`src/rtl/float_log2.sv`:
```
// float_log2: fixed-point log2 of an IEEE-754 single-precision operand.
// Result is Q9.23: the integer part comes straight from the unbiased exponent.
// The 23 fraction bits come from repeated squaring of the significand,
// one bit per cycle, MSB first. Values are truncated, so the result never
// exceeds the true log2.
//
// state | meaning
// ------+------------------------------------------------------------
// IDLE  | waiting for an operand; in_ready=1
// CALC  | squaring loop; one fraction bit per cycle, 23 cycles
// DONE  | result presented; out_valid=1 until out_ready
module float_log2 (
  input  logic        clk,
  input  logic        rst_n,
  input  logic [31:0] flt_value,
  input  logic        in_valid,
  output logic        in_ready,
  output logic [31:0] log_value,
  output logic        log_err,
  output logic        out_valid,
  input  logic        out_ready
);

  typedef enum logic [1:0] {
    IDLE = 2'd0,
    CALC = 2'd1,
    DONE = 2'd2
  } state_t;

  localparam logic [31:0] ERR_VALUE = 32'h8000_0000;

  state_t      state_q;
  logic        in_ready_q;
  logic        out_valid_q;
  logic [31:0] log_value_q;
  logic        log_err_q;
  logic [8:0]  int_q;
  logic [23:0] y_q;
  logic [21:0] frac_q;
  logic [4:0]  cnt_q;

  logic        sign_w;
  logic [7:0]  exp_w;
  logic [22:0] mant_w;
  logic        special_w;
  logic [24:0] prod_hi_w;
  logic        bit_w;
  logic [23:0] y_d;

  assign sign_w    = flt_value[31];
  assign exp_w     = flt_value[30:23];
  assign mant_w    = flt_value[22:0];
  assign special_w = sign_w || (exp_w == 8'd0) || (exp_w == 8'd255);

  // Keep only p[47:23] of y*y; the lower product bits are always discarded.
  assign prod_hi_w = 25'(({24'd0, y_q} * {24'd0, y_q}) >> 23);
  assign bit_w     = prod_hi_w[24];
  assign y_d       = bit_w ? prod_hi_w[24:1] : prod_hi_w[23:0];

  // Control FSM, datapath registers and registered handshake outputs.
  always_ff @(posedge clk or negedge rst_n) begin
    if (!rst_n) begin
      state_q     <= IDLE;
      in_ready_q  <= 1'b1;
      out_valid_q <= 1'b0;
      log_value_q <= 32'h0000_0000;
      log_err_q   <= 1'b0;
      int_q       <= 9'd0;
      y_q         <= 24'd0;
      frac_q      <= 22'd0;
      cnt_q       <= 5'd0;
    end else begin
      case (state_q)
        IDLE: begin
          if (in_valid) begin
            in_ready_q <= 1'b0;
            if (special_w) begin
              state_q     <= DONE;
              out_valid_q <= 1'b1;
              log_value_q <= ERR_VALUE;
              log_err_q   <= 1'b1;
            end else begin
              state_q <= CALC;
              int_q   <= {1'b0, exp_w} - 9'd127;
              y_q     <= {1'b1, mant_w};
              frac_q  <= 22'd0;
              cnt_q   <= 5'd0;
            end
          end
        end
        CALC: begin
          y_q    <= y_d;
          frac_q <= {frac_q[20:0], bit_w};
          cnt_q  <= cnt_q + 5'd1;
          if (cnt_q == 5'd22) begin
            state_q     <= DONE;
            out_valid_q <= 1'b1;
            log_value_q <= {int_q, frac_q, bit_w};
            log_err_q   <= 1'b0;
          end
        end
        DONE: begin
          if (out_ready) begin
            state_q     <= IDLE;
            out_valid_q <= 1'b0;
            in_ready_q  <= 1'b1;
          end
        end
        default: begin
          state_q     <= IDLE;
          in_ready_q  <= 1'b1;
          out_valid_q <= 1'b0;
        end
      endcase
    end
  end

  assign in_ready  = in_ready_q;
  assign out_valid = out_valid_q;
  assign log_value = log_value_q;
  assign log_err   = log_err_q;

endmodule
```
`config.mk`:
```
export PLATFORM = asap7
export DESIGN_NAME = float_log2
export DESIGN_NICKNAME = d
export VERILOG_FILES = /design/src/rtl/float_log2.sv
export SDC_FILE = /design/constraint.sdc
export NUM_CORES = 1
export LEC_CHECK = 0
export BUFFER_PORTS_ARGS = -buffer_cell BUFx4_ASAP7_75t_R
export CAP_MARGIN = 20
export CORE_MARGIN = 1.2
export CORE_UTILIZATION = 65
export CORNER = BC
export CTS_BUF_LIST = BUFx8_ASAP7_75t_R
export DETAILED_ROUTE_END_ITERATION = 10
export GPL_ROUTABILITY_DRIVEN = 0
export HOLD_SLACK_MARGIN = 15.0
export PLACE_DENSITY_LB_ADDON = 0.12
export RECOVER_POWER = 100
export SLEW_MARGIN = 20
export SYNTH_ARGS = -nofsm -noshare
export SYNTH_HDL_FRONTEND = slang
export SYNTH_SLANG_ARGS = --single-unit
```
`constraint.sdc`:
```
# times in ps, capacitances in fF
create_clock -name clk -period 1060 [get_ports clk]
set_clock_uncertainty 10 [all_clocks]
set_input_delay 159 -clock clk [delete_from_list [all_inputs] [get_ports clk]]
set_output_delay 159 -clock clk [all_outputs]
set_load 3 [all_outputs]
```
# After elaboration in Yosys (flattened, before gate mapping)
# Cells that the tools add are included.
# word_totals
reg_bits,97
wordCells,63
inputBits,36
output_inout_bits,35
# op_classes
bitwise_logic,2
mux,29
reduce_logical,11
n_eq_ne,9
n_mul,1
add_sub_neg,2
# op_table
cell,count
2-to-1 mux 32 bit,3
2-to-1 mux 24 bit,3
one-hot mux 32 bit (2 select lines),1
multiplier 24 x 24 -> 48 bit,1
one-hot mux 24 bit (2 select lines),1
2-to-1 mux 22 bit,2
one-hot mux 22 bit (2 select lines),1
AND reduction 3 bit,4
2-to-1 mux 5 bit,2
!= test 2 bit (second input constant),5
one-hot mux 5 bit (2 select lines),1
subtractor 8 x 7 -> 9 bit (second input constant),1
equality test 8 bit (second input constant),1
zero test 8 bit,1
2-to-1 mux 2 bit,4
AND reduction 4 bit,2
2-to-1 mux 1 bit,7
one-hot mux 1 bit (3 select lines),2
one-hot mux 2 bit (3 select lines),1
adder 5 x 1 -> 5 bit (second input constant),1
equality test 5 bit (second input constant),1
equality test 2 x 1 -> 1 bit (second input constant),1
equality test 2 bit (second input constant),1
zero test 2 bit,1
4 further kinds,6

# Logic depth before layout (Yosys ltp)
# Gate-level depths: netlist (run 1).
# depth
ltp_word,6
mapped_depth,30
mapped_depth_nobuf,28

# Worst setup path after synthesis (run 1)
# No wires, ideal clock.
# synth_path
path_kind,flip-flop to flip-flop
from,register y_q[3]
to,register y_q[19]
synth_period_minus_slack_ps,777.2
t_arrival_ps,752.6
slack_ps,282.8
t_required_ps,1035.3
stages_incl_launch_ff,29
path_cell_list,DFFASRHQNx1 -> BUFx2 -> BUFx2 -> BUFx2 -> OR2x2 -> FAx1 -> FAx1 -> INVx1 -> FAx1 -> INVx1 -> FAx1 -> INVx1 -> FAx1 -> INVx1 -> FAx1 -> INVx1 -> FAx1 -> OR2x2 -> MAJx2 -> MAJx2 -> MAJx2 -> INVx1 -> AO21x1 -> AO21x1 -> AO21x1 -> AO21x1 -> XOR2x2 -> AO221x1 -> OA21x2
# synth_via
elab_chain_len,3
# synth_rtl
item,line_no,text
start: declaration,38,logic [23:0] y_q;
start signal: assignment,85,"y_q <= {1'b1, mant_w};"
start signal: assignment,92,y_q <= y_d;
multiplier 24 x 24 -> 48 bit,56,"assign prod_hi_w = 25'(({24'd0, y_q} * {24'd0, y_q}) >> 23);"
2-to-1 mux 24 bit,58,assign y_d = bit_w ? prod_hi_w[24:1] : prod_hi_w[23:0];
one-hot mux 24 bit (2 select lines),73,case (state_q)
# No other way between the ends.
# A chain may end at the register's enable or synchronous reset.

# Worst setup path after layout (run 1)
# layout_path
from,register y_q[4]
to,register y_q[5]
# The elaborated chain is that of the path after synthesis.

==> results of run 1 <==
==> sequential cells by signal, indices dropped and copies added (netlist names) <==
| signal | cells |
|---|---|
| state_q | 2 |
| int_q | 9 |
| frac_q | 22 |
| in_ready | 1 |
| out_valid | 1 |
| y_q | 24 |
| cnt_q | 5 |
| log_err | 1 |
| log_value | 32 |
==> how the worst max path moves through the flow <==
| stage | to | start | slack (ps) |
|---|---|---|---|
| floorplan | y_q[19]$_DFFE_PN0P_ | y_q[3]$_DFFE_PN0P_ | 283 |
| global placement | y_q[5]$_DFFE_PN0P_ | y_q[9]$_DFFE_PN0P_ | 239 |
| detailed placement | y_q[14]$_DFFE_PN0P_ | y_q[9]$_DFFE_PN0P_ | 229 |
| CTS | y_q[5]$_DFFE_PN0P_ | y_q[9]$_DFFE_PN0P_ | 226 |
| global route | y_q[5]$_DFFE_PN0P_ | y_q[4]$_DFFE_PN0P_ | 160 |
| finish | y_q[5]$_DFFE_PN0P_ | y_q[4]$_DFFE_PN0P_ | 196 |
==> worst register-to-register path: stages (launching register included) <==
cell	delay, ps
DFFASRHQNx1	84
BUFx2	55
OR2x2	38
FAx1	86
FAx1	53
INVx1	16
FAx1	31
INVx1	14
FAx1	31
INVx1	14
FAx1	32
INVx1	15
FAx1	33
INVx1	14
FAx1	66
XOR2x2	46
AND2x2	19
NAND2x1	10
OA21x2	19
OR3x1	22
OA21x2	17
AOI21x1	18
NOR2x1	48
AO222x2	51
OA21x2	17
==> stage by stage <==
stage / area, um2 / setup slack [ps]
after detailed placement: 302 / 229
after global routing: 306 / 160
after global placement: 302 / 239
final: 306 / 196
after CTS: 305 / 226
after floorplan: 297 / 283
==> logic make-up (layout without fill, tap and decap cells) <==
kind of cell | Yosys count | in the layout | synth area share, %
buf+inv | 680 | 685 | 11.3
other cells | 1 | 97 | 0.0150
simple gates | 613 | 613 | 18.7
fa+ha+maj | 428 | 428 | 26.5
xor+xnor | 338 | 338 | 18.5
compound gates | 311 | 311 | 12.4
flops | 97 | 97 | 12.6
==> routing by layer <==
layer,track usage (%),vias up
M2,31.2,11601
M6,0,2
M3,28.7,1264
M1,-,7014
M4,3.56,67
M5,1.06,4
M7,0,-
==> layout make-up <==
class	count	area share (%)
clock buffer	9	0.515
tie	97	1.39
inverter	572	8.18
timing repair buffer	98	3.31
tap	156	1.49
multi-input combinational	1690	72.7
clock inverter	6	0.339
sequential	97	12.0
==> cell usage in the layout, fill, tap and decap left out, drive strengths merged, types with 68 or more instances in the layout <==
master and instances:
XOR2 103, NAND2 68, OA21 75, BUF 107, TIEHI 97, NOR2 281
DFFASRHQN 97, FA 291, INV 576, MAJ 137, OR2 76, XNOR2 235
==> metrics.md, run 1 <==
| Metric | Value |
|---|---|
| Hold Path Depth | `1` |
| Sink of the worst hold path | `log_value[5]$_DFFE_PN0P_` |
| Die W | `23.6 um` |
| Ys flop type | `DFFASRHQNx1` |
| # setup viols final | `0` |
| Initial Util | `65.6%` |
| DRC viols | `0` |
| Crit-path cells | `BUFx2 -> OR2x2 -> FAx1 -> FAx1 -> INVx1 -> FAx1 -> INVx1 -> FAx1 -> INVx1 -> FAx1 -> INVx1 -> FAx1 -> INVx1 -> FAx1 -> XOR2x2 -> AND2x2 -> NAND2x1 -> OA21x2 -> OR3x1 -> OA21x2 -> AOI21x1 -> NOR2x1 -> AO222x2 -> OA21x2` |
| Post-route minimum period | `864 ps` |
| Most frequent CP cell | `FAx1` |
| Syn Std Cell Area | `between 200 and 300 um2` |
| Routed via count | `around 20k` |
| Warnings from Yosys | `1` |
| Critical Path Sink Type | `register` |
| M3 WL | `around 3200 um` |
| FP Rows | `78` |
| Antenna Cells | `0` |
| Vias in the first global route | `just under 20k` |
| Syn Inst Count | `approximately 2.5k` |
| Fmax | `roughly 1200 MHz` |
| Post-CTS Resized | `0` |
| DR pass1 iterations | `4` |
| Yosys top cell area share | `between 20 and 25%` |
| Worst path depth | `24` |
| RR Startpoint | `y_q[4]$_DFFE_PN0P_` |
| Sequential element share of the synthesized area | `between 10% and 20%` |
| Multi-input gate area | `222 um2` |
| Routed WL | `between 6000 and 7000 um` |
| Worst Path Buf+Inv | `6` |
| Most frequent cell after synthesis | `INVx1` |
| IO Port Bufs | `70` |
| Failing checks | `capacitance limit, slew limit` |
| Post-route ant nets | `0` |
| Clk buf depth | `2` |
| Core area | `446 um2` |
| Chip Height | `23.6 um` |
| Worst path required time | `between 1000 and 1500 ps` |
| HP Start | `log_value[5]$_DFFE_PN0P_` |
| Root buf cell | `BUFx8` |
| CTS buffer count | `9` |
| Crit Path Max Fanout | `23` |
| Class of the worst hold path | `reg -> reg` |
| Post-synth top area cell | `FAx1` |
| Status | `finished, violations left` |
| Post-synthesis async set-or-reset flop share | `100%` |
| Sum Neg Setup Slack | `0 ps` |
| Final core utilization | `between 60% and 70%` |
| RSZ-0062 raised after global routing | `false` |
| Sequential cell area | `36.8 um2` |
| 1st-iter DRT viols | `462` |
| Hpwl dp | `4870 um` |
| Max-slew violations | `slightly above 90` |
| Final hold viol count | `0` |
| Slew @ Worst Pin | `roughly 350 ps` |
| Avg Vias per Cell | `approximately 7.3` |
| Crit path launch type | `register` |
| Fill cell count | `2428` |
| CTS tree | `built` |
| Arrival time at the worst endpoint | `893 ps` |
| Nets | `roughly 2.9k` |
| Slowest CP cell | `FAx1` |
| Netlist cell types | `42` |
| GRT Total Usage | `between 10% and 20%` |
| Total grt overflow | `0` |
| Die area | `557 um2` |
| Latest clock arrival within the worst-skew pair | `between 40 and 50 ps` |
| Non-filler cells, final | `2725` |
| Max-Cap Viols | `1` |
| TritonCTS Sinks | `97` |
| Post-CTS Setup Inserts | `0` |
| Crit-path leading delay family | `adder cells` |
| R2R setup slack | `196 ps` |
| Synth area leaders | `FAx1 20%, XNOR2x2 13%, DFFASRHQNx1 13%, INVx1 8.6%, NOR2x1 8.3%` |
| Post-cts hold buffer count | `0` |
| Commonest cells in the netlist | `572 x INVx1, 291 x FAx1, 279 x NOR2x1, 233 x XNOR2x2, 137 x MAJx2` |
| Largest net degree at the start of global routing | `between 90 and 100` |
| Worst-case reg-to-reg path depth | `24` |
| WS Path Type | `reg -> reg` |
| Number of H-tree levels | `3` |
| Min Hold Slack | `28.1 ps` |
| Syn_area_per_cell | `between 0.1 and 0.15 um2` |
| Fraction of layout instances using a drive strength above 1 | `between 30% and 40%` |
| M4 WL post-DR | `slightly below 800 um` |
| R2r endpoint | `y_q[5]$_DFFE_PN0P_` |
| Final Cycle Share | `81.5%` |
| DRT M2 WL | `2030 um` |
| Clock transition at the registers of the reported paths | `16 ps` |
| # IOs | `71` |
| CP peak stage delay | `about 86 ps` |
| Wire per inst | `2.22 um` |
| Area delta synth->final | `4.55%` |
| Cell count after placement | `about 2.7k` |
| Max_slew headroom | `-9.25%` |
| Yosys reg bits | `97` |
| Global-route wire length before repair | `between 9000 and 10000 um` |
Power of run 1 is left out: the tool's default activity adds up to more than one toggle a clock period on the data nets, which glitch-free logic cannot reach.
==> inputs of run 2 (changes only) <==
Settings changed: CORE_UTILIZATION 65 to 59.
Clock period 1060 ps to 724 ps, I/O delays scaled along.
==> run 2 against run 1 <==
  * The flow still finishes with violations (capacitance limit, slew limit)
  * Worst hold slack lost 0.12 ps
  * Die area grew 9.1%
  * Global-route usage shrank 0.67 points
  * Final area grew 8.9%
  * Core utilization is essentially flat
  * Via count grew 6.8%
  * Worst setup slack lost 190 ps
  * Critical path depth grew 6
  * Sequential share of layout area shrank 0.98 points
  * Non-clock buffer count grew 233
==> metrics.md, run 2 (synthesized netlist as in run 1, its figures left out) <==
| Metric | Value |
|---|---|
| Status | `finished, violations left` |
| Failing checks | `capacitance limit, slew limit` |
| Wire per inst | `2.22 um (+0.37%)` |
| Cell count after placement | `2790 (+3.1%)` |
| Root buf cell | `BUFx8` |
| Global-route wire length before repair | `10100 um (+3.5%)` |
| Final core utilization | `68.6% (about the same)` |
| Crit Path Max Fanout | `5 (-78%)` |
| Max-Cap Viols | `1 (unchanged)` |
| Clk buf depth | `2 (unchanged)` |
| Commonest non-fill, non-tap cell in the layout | `INVx1` |
| Latest clock arrival within the worst-skew pair | `43 ps (about the same)` |
| Crit path launch type | `register` |
| M4 WL post-DR | `862 um (+8.8%)` |
| Vias in the first global route | `19.4k (+1.0%)` |
| M3 WL | `3530 um (+11%)` |
| Antenna Cells | `0 (unchanged)` |
| Placed inst area | `311 um2 (+2.9%)` |
| Non-filler cells, final | `2967 (+8.9%)` |
| Initial Util | `60.2% (-5.3 points)` |
| Final hold viol count | `0 (unchanged)` |
| Most frequent cells in the layout | `569 x INVx1, 291 x FAx1, 239 x NOR2x1, 233 x XNOR2x2, 198 x BUFx3` |
| Max_slew headroom | `-1.11% (+8.1 points)` |
| # IOs | `71 (unchanged)` |
| Arrival time at the worst endpoint | `734 ps (-159 ps)` |
| Routed via count | `21.3k (+6.8%)` |
| Chip Height | `24.7 um (+4.5%)` |
| CTS buffer count | `9 (unchanged)` |
| Core area | `485 um2 (+8.9%)` |
| Fraction of layout instances using a drive strength above 1 | `39.7% (+7.4 points)` |
| Finished Cell Area | `333 um2 (+8.9%)` |
| Worst Slack Setup Final | `9.84 ps (-186 ps)` |
| Worst path required time | `743 ps (-345 ps)` |
| Post-route minimum period | `714 ps (-150 ps)` |
| Slowest CP cell | `DFFASRHQNx1` |
| Crit-path leading delay family | `adder cells` |
| Largest net degree at the start of global routing | `98 (unchanged)` |
| Final Cycle Share | `98.6% (+17 points)` |
| IO Port Bufs | `70 (unchanged)` |
| Nets | `3127 (+8.1%)` |
| Class of the worst hold path | `reg -> reg` |
| Hpwl dp | `5230 um (+7.5%)` |
| DRT M2 WL | `2150 um (+6.0%)` |
| Post-route ant nets | `0 (unchanged)` |
| Die W | `24.7 um (+4.5%)` |
| Most frequent CP cell | `FAx1` |
| Slew @ Worst Pin | `324 ps (-26.1 ps)` |
| WS Path Type | `reg -> reg` |
| CP peak stage delay | `49 ps (-37 ps)` |
| DR pass1 iterations | `4 (unchanged)` |
| Area delta synth->final | `13.8%` |
| Fmax | `1400 MHz (+21%)` |
| 1st-iter DRT viols | `455 (-1.5%)` |
| Die area | `608 um2 (+9.1%)` |
| Critical Path Sink Type | `register` |
| Max-slew violations | `39 (-57%)` |
| GRT Total Usage | `12.6% (-0.67 points)` |
| DRC viols | `0 (unchanged)` |
| Total grt overflow | `0 (unchanged)` |
| TritonCTS Sinks | `97 (unchanged)` |
| Avg Vias per Cell | `7.18 (-1.9%)` |
| Routed WL | `6600 um (+9.3%)` |
| FP Rows | `81 (+3.8%)` |
| # setup viols final | `0 (unchanged)` |
| Clock transition at the registers of the reported paths | `15 ps (about the same)` |
| CTS tree | `built` |
| Max reg flops | `32 (unchanged)` |
| Pre-CTS WS | `-29.3 ps (-259 ps)` |
| RSZ-0062 raised after global routing | `true` |
| Number of H-tree levels | `3 (unchanged)` |
| Worst Path Buf+Inv | `11 (+5)` |
run 2: final timing paths:
| kind | start | endpoint | slack (ps) | cells past startpoint |
|---|---|---|---|---|
| worst min-delay path | log_value[27]$_DFFE_PN0P_ | log_value[27]$_DFFE_PN0P_ | 28 | 1 |
| worst max register to register | y_q[4]$_DFFE_PN0P_ | y_q[19]$_DFFE_PN0P_ | 10 | 30 |
| max in group asynchronous | rst_n | in_ready$_DFFE_PN1P_ | 481 | 1 |
| worst min register to register | log_value[27]$_DFFE_PN0P_ | log_value[27]$_DFFE_PN0P_ | 28 | 1 |
| worst max-delay path | y_q[4]$_DFFE_PN0P_ | y_q[19]$_DFFE_PN0P_ | 10 | 30 |
| min in group asynchronous | rst_n | log_value[27]$_DFFE_PN0P_ | 118 | 1 |
run 2: layout make-up:
class / instances / area, um2
fillers: 2612 / 152
clock inverters: 7 / 1.12
well taps: 162 / 4.72
inverters: 572 / 25.1
clock buffers: 9 / 1.57
tie cells: 97 / 4.24
repair buffers: 331 / 34.0
multi-input cells: 1692 / 225
flip-flops and latches: 97 / 36.8
run 2: timing repair:
action,in CTS,in global routing
cloned,2,2
setup buffers,32,125
pin swaps,20,169
hold buffers,0,0
endpoints found under the setup margin,24,26
resized for setup,2,80
run 2: routing by layer:
layer	global-route usage (%)	share of wire, %
M7	0	0
M6	0	0
M5	0.801	0.98
M4	2.58	13
M3	27.9	53
M2	29.7	33
run 2: per-stage QoR:
stage                     TNS (ps)  hold slack, ps
after floorplan             -0.694            26.9
after global placement        -235            27.9
after detailed placement      -401            27.9
after CTS                        0            28.2
after global routing         -21.8            29.1
final                            0            28.0
Power of run 2 is left out for the same reason.
==> inputs of run 3 (changes only) <==
Settings changed: BUFFER_PORTS_ARGS -buffer_cell BUFx4_ASAP7_75t_R to unset, CORE_UTILIZATION 59 to 43, DONT_BUFFER_PORTS set to 1, SETUP_SLACK_MARGIN set to 10.0.
==> run 3 against run 2 <==
  * Largest cell class unchanged
  * Non-clock buffer count decreased by 14
  * Fmax increased by 0.73%
  * The run now ends clean
  * Register-to-register slack improved by 5 ps
  * Sequential share of layout area decreased by 0.078 points
==> metrics.md, run 3 (synthesized netlist as in run 1, its figures left out) <==
| Metric | Value |
|---|---|
| Class of the worst hold path | `reg -> reg` |
| DRT M2 WL | `2750 um (+28%)` |
| FP Rows | `96 (+19%)` |
| TritonCTS Sinks | `97 (unchanged)` |
| Antenna Cells | `0 (unchanged)` |
| Avg Vias per Cell | `6.96 (-3.1%)` |
| Routed WL | `7040 um (+6.6%)` |
| Fraction of layout instances using a drive strength above 1 | `39.3% (-0.33 points)` |
| Crit-path leading delay family | `adder cells` |
| Commonest non-fill, non-tap cell in the layout | `INVx1` |
| Fill cell count | `3735 (+43%)` |
| Final core utilization | `49.7% (-19 points)` |
| Critical Path Sink Type | `register` |
| Post-route minimum period | `709 ps (-5.17 ps)` |
| DRC viols | `0 (unchanged)` |
| Hpwl dp | `5600 um (+7.0%)` |
| Min Hold Slack | `28.2 ps (+0.253 ps)` |
| CTS tree | `built` |
| Non-filler cells, final | `3034 (+2.3%)` |
| Die W | `28.5 um (+15%)` |
| # setup viols final | `0 (unchanged)` |
| Core area | `675 um2 (+39%)` |
| Root buf cell | `BUFx8` |
| Fmax | `1410 MHz (+0.73%)` |
| Vias in the first global route | `19.3k (-0.57%)` |
| Worst path required time | `745 ps (about the same)` |
| Chip Height | `28.5 um (+15%)` |
| Max-slew violations | `0 (-100%)` |
| Clk buf depth | `2 (unchanged)` |
| Max reg flops | `32 (unchanged)` |
| Crit Path Max Fanout | `5 (unchanged)` |
| Die area | `811 um2 (+33%)` |
| Number of H-tree levels | `3 (unchanged)` |
| Most frequent cells in the layout | `569 x INVx1, 291 x FAx1, 243 x NOR2x1, 233 x XNOR2x2, 233 x BUFx3` |
| Most frequent CP cell | `FAx1` |
| CP peak stage delay | `51 ps (+2 ps)` |
| Final hold viol count | `0 (unchanged)` |
| DR pass1 iterations | `4 (unchanged)` |
| Cell count after placement | `2815 (+0.90%)` |
| Routed via count | `21.1k (-0.90%)` |
| Finished Cell Area | `335 um2 (+0.71%)` |
| Final Cycle Share | `97.9% (-0.71 points)` |
| Max_slew headroom | `38.7% (+40 points)` |
| GRT Total Usage | `10.3% (-2.3 points)` |
| Arrival time at the worst endpoint | `730 ps (-4 ps)` |
| Max Used Layer | `M5` |
| RSZ-0062 raised after global routing | `true` |
| Status | `finished, final reports clean` |
| Slowest CP cell | `DFFASRHQNx1` |
| Worst Path Buf+Inv | `9 (-2)` |
| Largest net degree at the start of global routing | `98 (unchanged)` |
| Global-route wire length before repair | `10600 um (+5.3%)` |
| 1st-iter DRT viols | `384 (-16%)` |
| Wire per inst | `2.32 um (+4.3%)` |
| WS Path Type | `reg -> reg` |
| M4 WL post-DR | `648 um (-25%)` |
| Clock transition at the registers of the reported paths | `21 ps (+6 ps)` |
| Placed inst area | `308 um2 (-0.92%)` |
| Post-route ant nets | `0 (unchanged)` |
| Total grt overflow | `0 (unchanged)` |
| Slew @ Worst Pin | `196 ps (-128 ps)` |
| IO Port Bufs | `0 (-100%)` |
| Initial Util | `43.3% (-17 points)` |
| Latest clock arrival within the worst-skew pair | `46 ps (+3 ps)` |
| Max-Cap Viols | `0 (-1)` |
| Nets | `3115 (-0.38%)` |
| M3 WL | `3580 um (+1.4%)` |
| Crit path launch type | `register` |
| # IOs | `71 (unchanged)` |
| CTS buffer count | `9 (unchanged)` |
| Area delta synth->final | `14.7%` |
-- run 3: cell count changes in the layout (fill, tap and decap cells not counted), sizes merged --
| cell | change |
|---|---|
| BUF | -14 |
| AND2 | +2 |
| CKINVDC | +2 |
| INV | -2 |
-- run 3: stage by stage --
stage	TNS (ps)	setup slack, ps
after global placement	-252	-21.3
after CTS	0	10.0
after floorplan	-0.691	-0.691
after global routing	-13.7	-4.22
after detailed placement	-361	-27.1
final	0	15.0
-- run 3: final cells by class --
class | instances | area, um2 | area share, %
inverters | 572 | 25.1 | 7.48
clock buffers | 9 | 1.57 | 0.470
multi-input cells | 1694 | 226 | 67.3
well taps | 241 | 7.03 | 2.10
clock inverters | 7 | 1.62 | 0.483
tie cells | 97 | 4.24 | 1.27
flip-flops and latches | 97 | 36.8 | 11.0
repair buffers | 317 | 33.2 | 9.90
-- run 3: final timing paths --
kind | startpoint | end | slack [ps] | depth (start not counted)
max | y_q[14]$_DFFE_PN0P_ | y_q[17]$_DFFE_PN0P_ | 15 | 29
min | log_value[6]$_DFFE_PN0P_ | log_value[6]$_DFFE_PN0P_ | 28 | 1
max reg2reg | y_q[14]$_DFFE_PN0P_ | y_q[17]$_DFFE_PN0P_ | 15 | 29
min reg2reg | log_value[6]$_DFFE_PN0P_ | log_value[6]$_DFFE_PN0P_ | 28 | 1
max in group asynchronous | rst_n | in_ready$_DFFE_PN1P_ | 622 | 0
min in group asynchronous | rst_n | log_value[6]$_DFFE_PN0P_ | 33 | 0
-- run 3: timing repair --
item	in CTS	in global routing
pin swaps	32	191
setup endpoints to repair	26	26
gates cloned	3	4
gates resized for setup	3	93
setup buffers	37	159
hold buffers	0	0
-- run 3: per-layer routing --
| metal | up-vias | global-route usage, % |
|---|---|---|
| M3 | 1007 | 21.3 |
| M4 | 62 | 2.27 |
| M2 | 12596 | 25.6 |
| M6 | 0 | 0 |
| M7 | - | 0 |
| M5 | 0 | 0.802 |
| M1 | 7461 | - |
Power of run 3 is left out for the same reason.
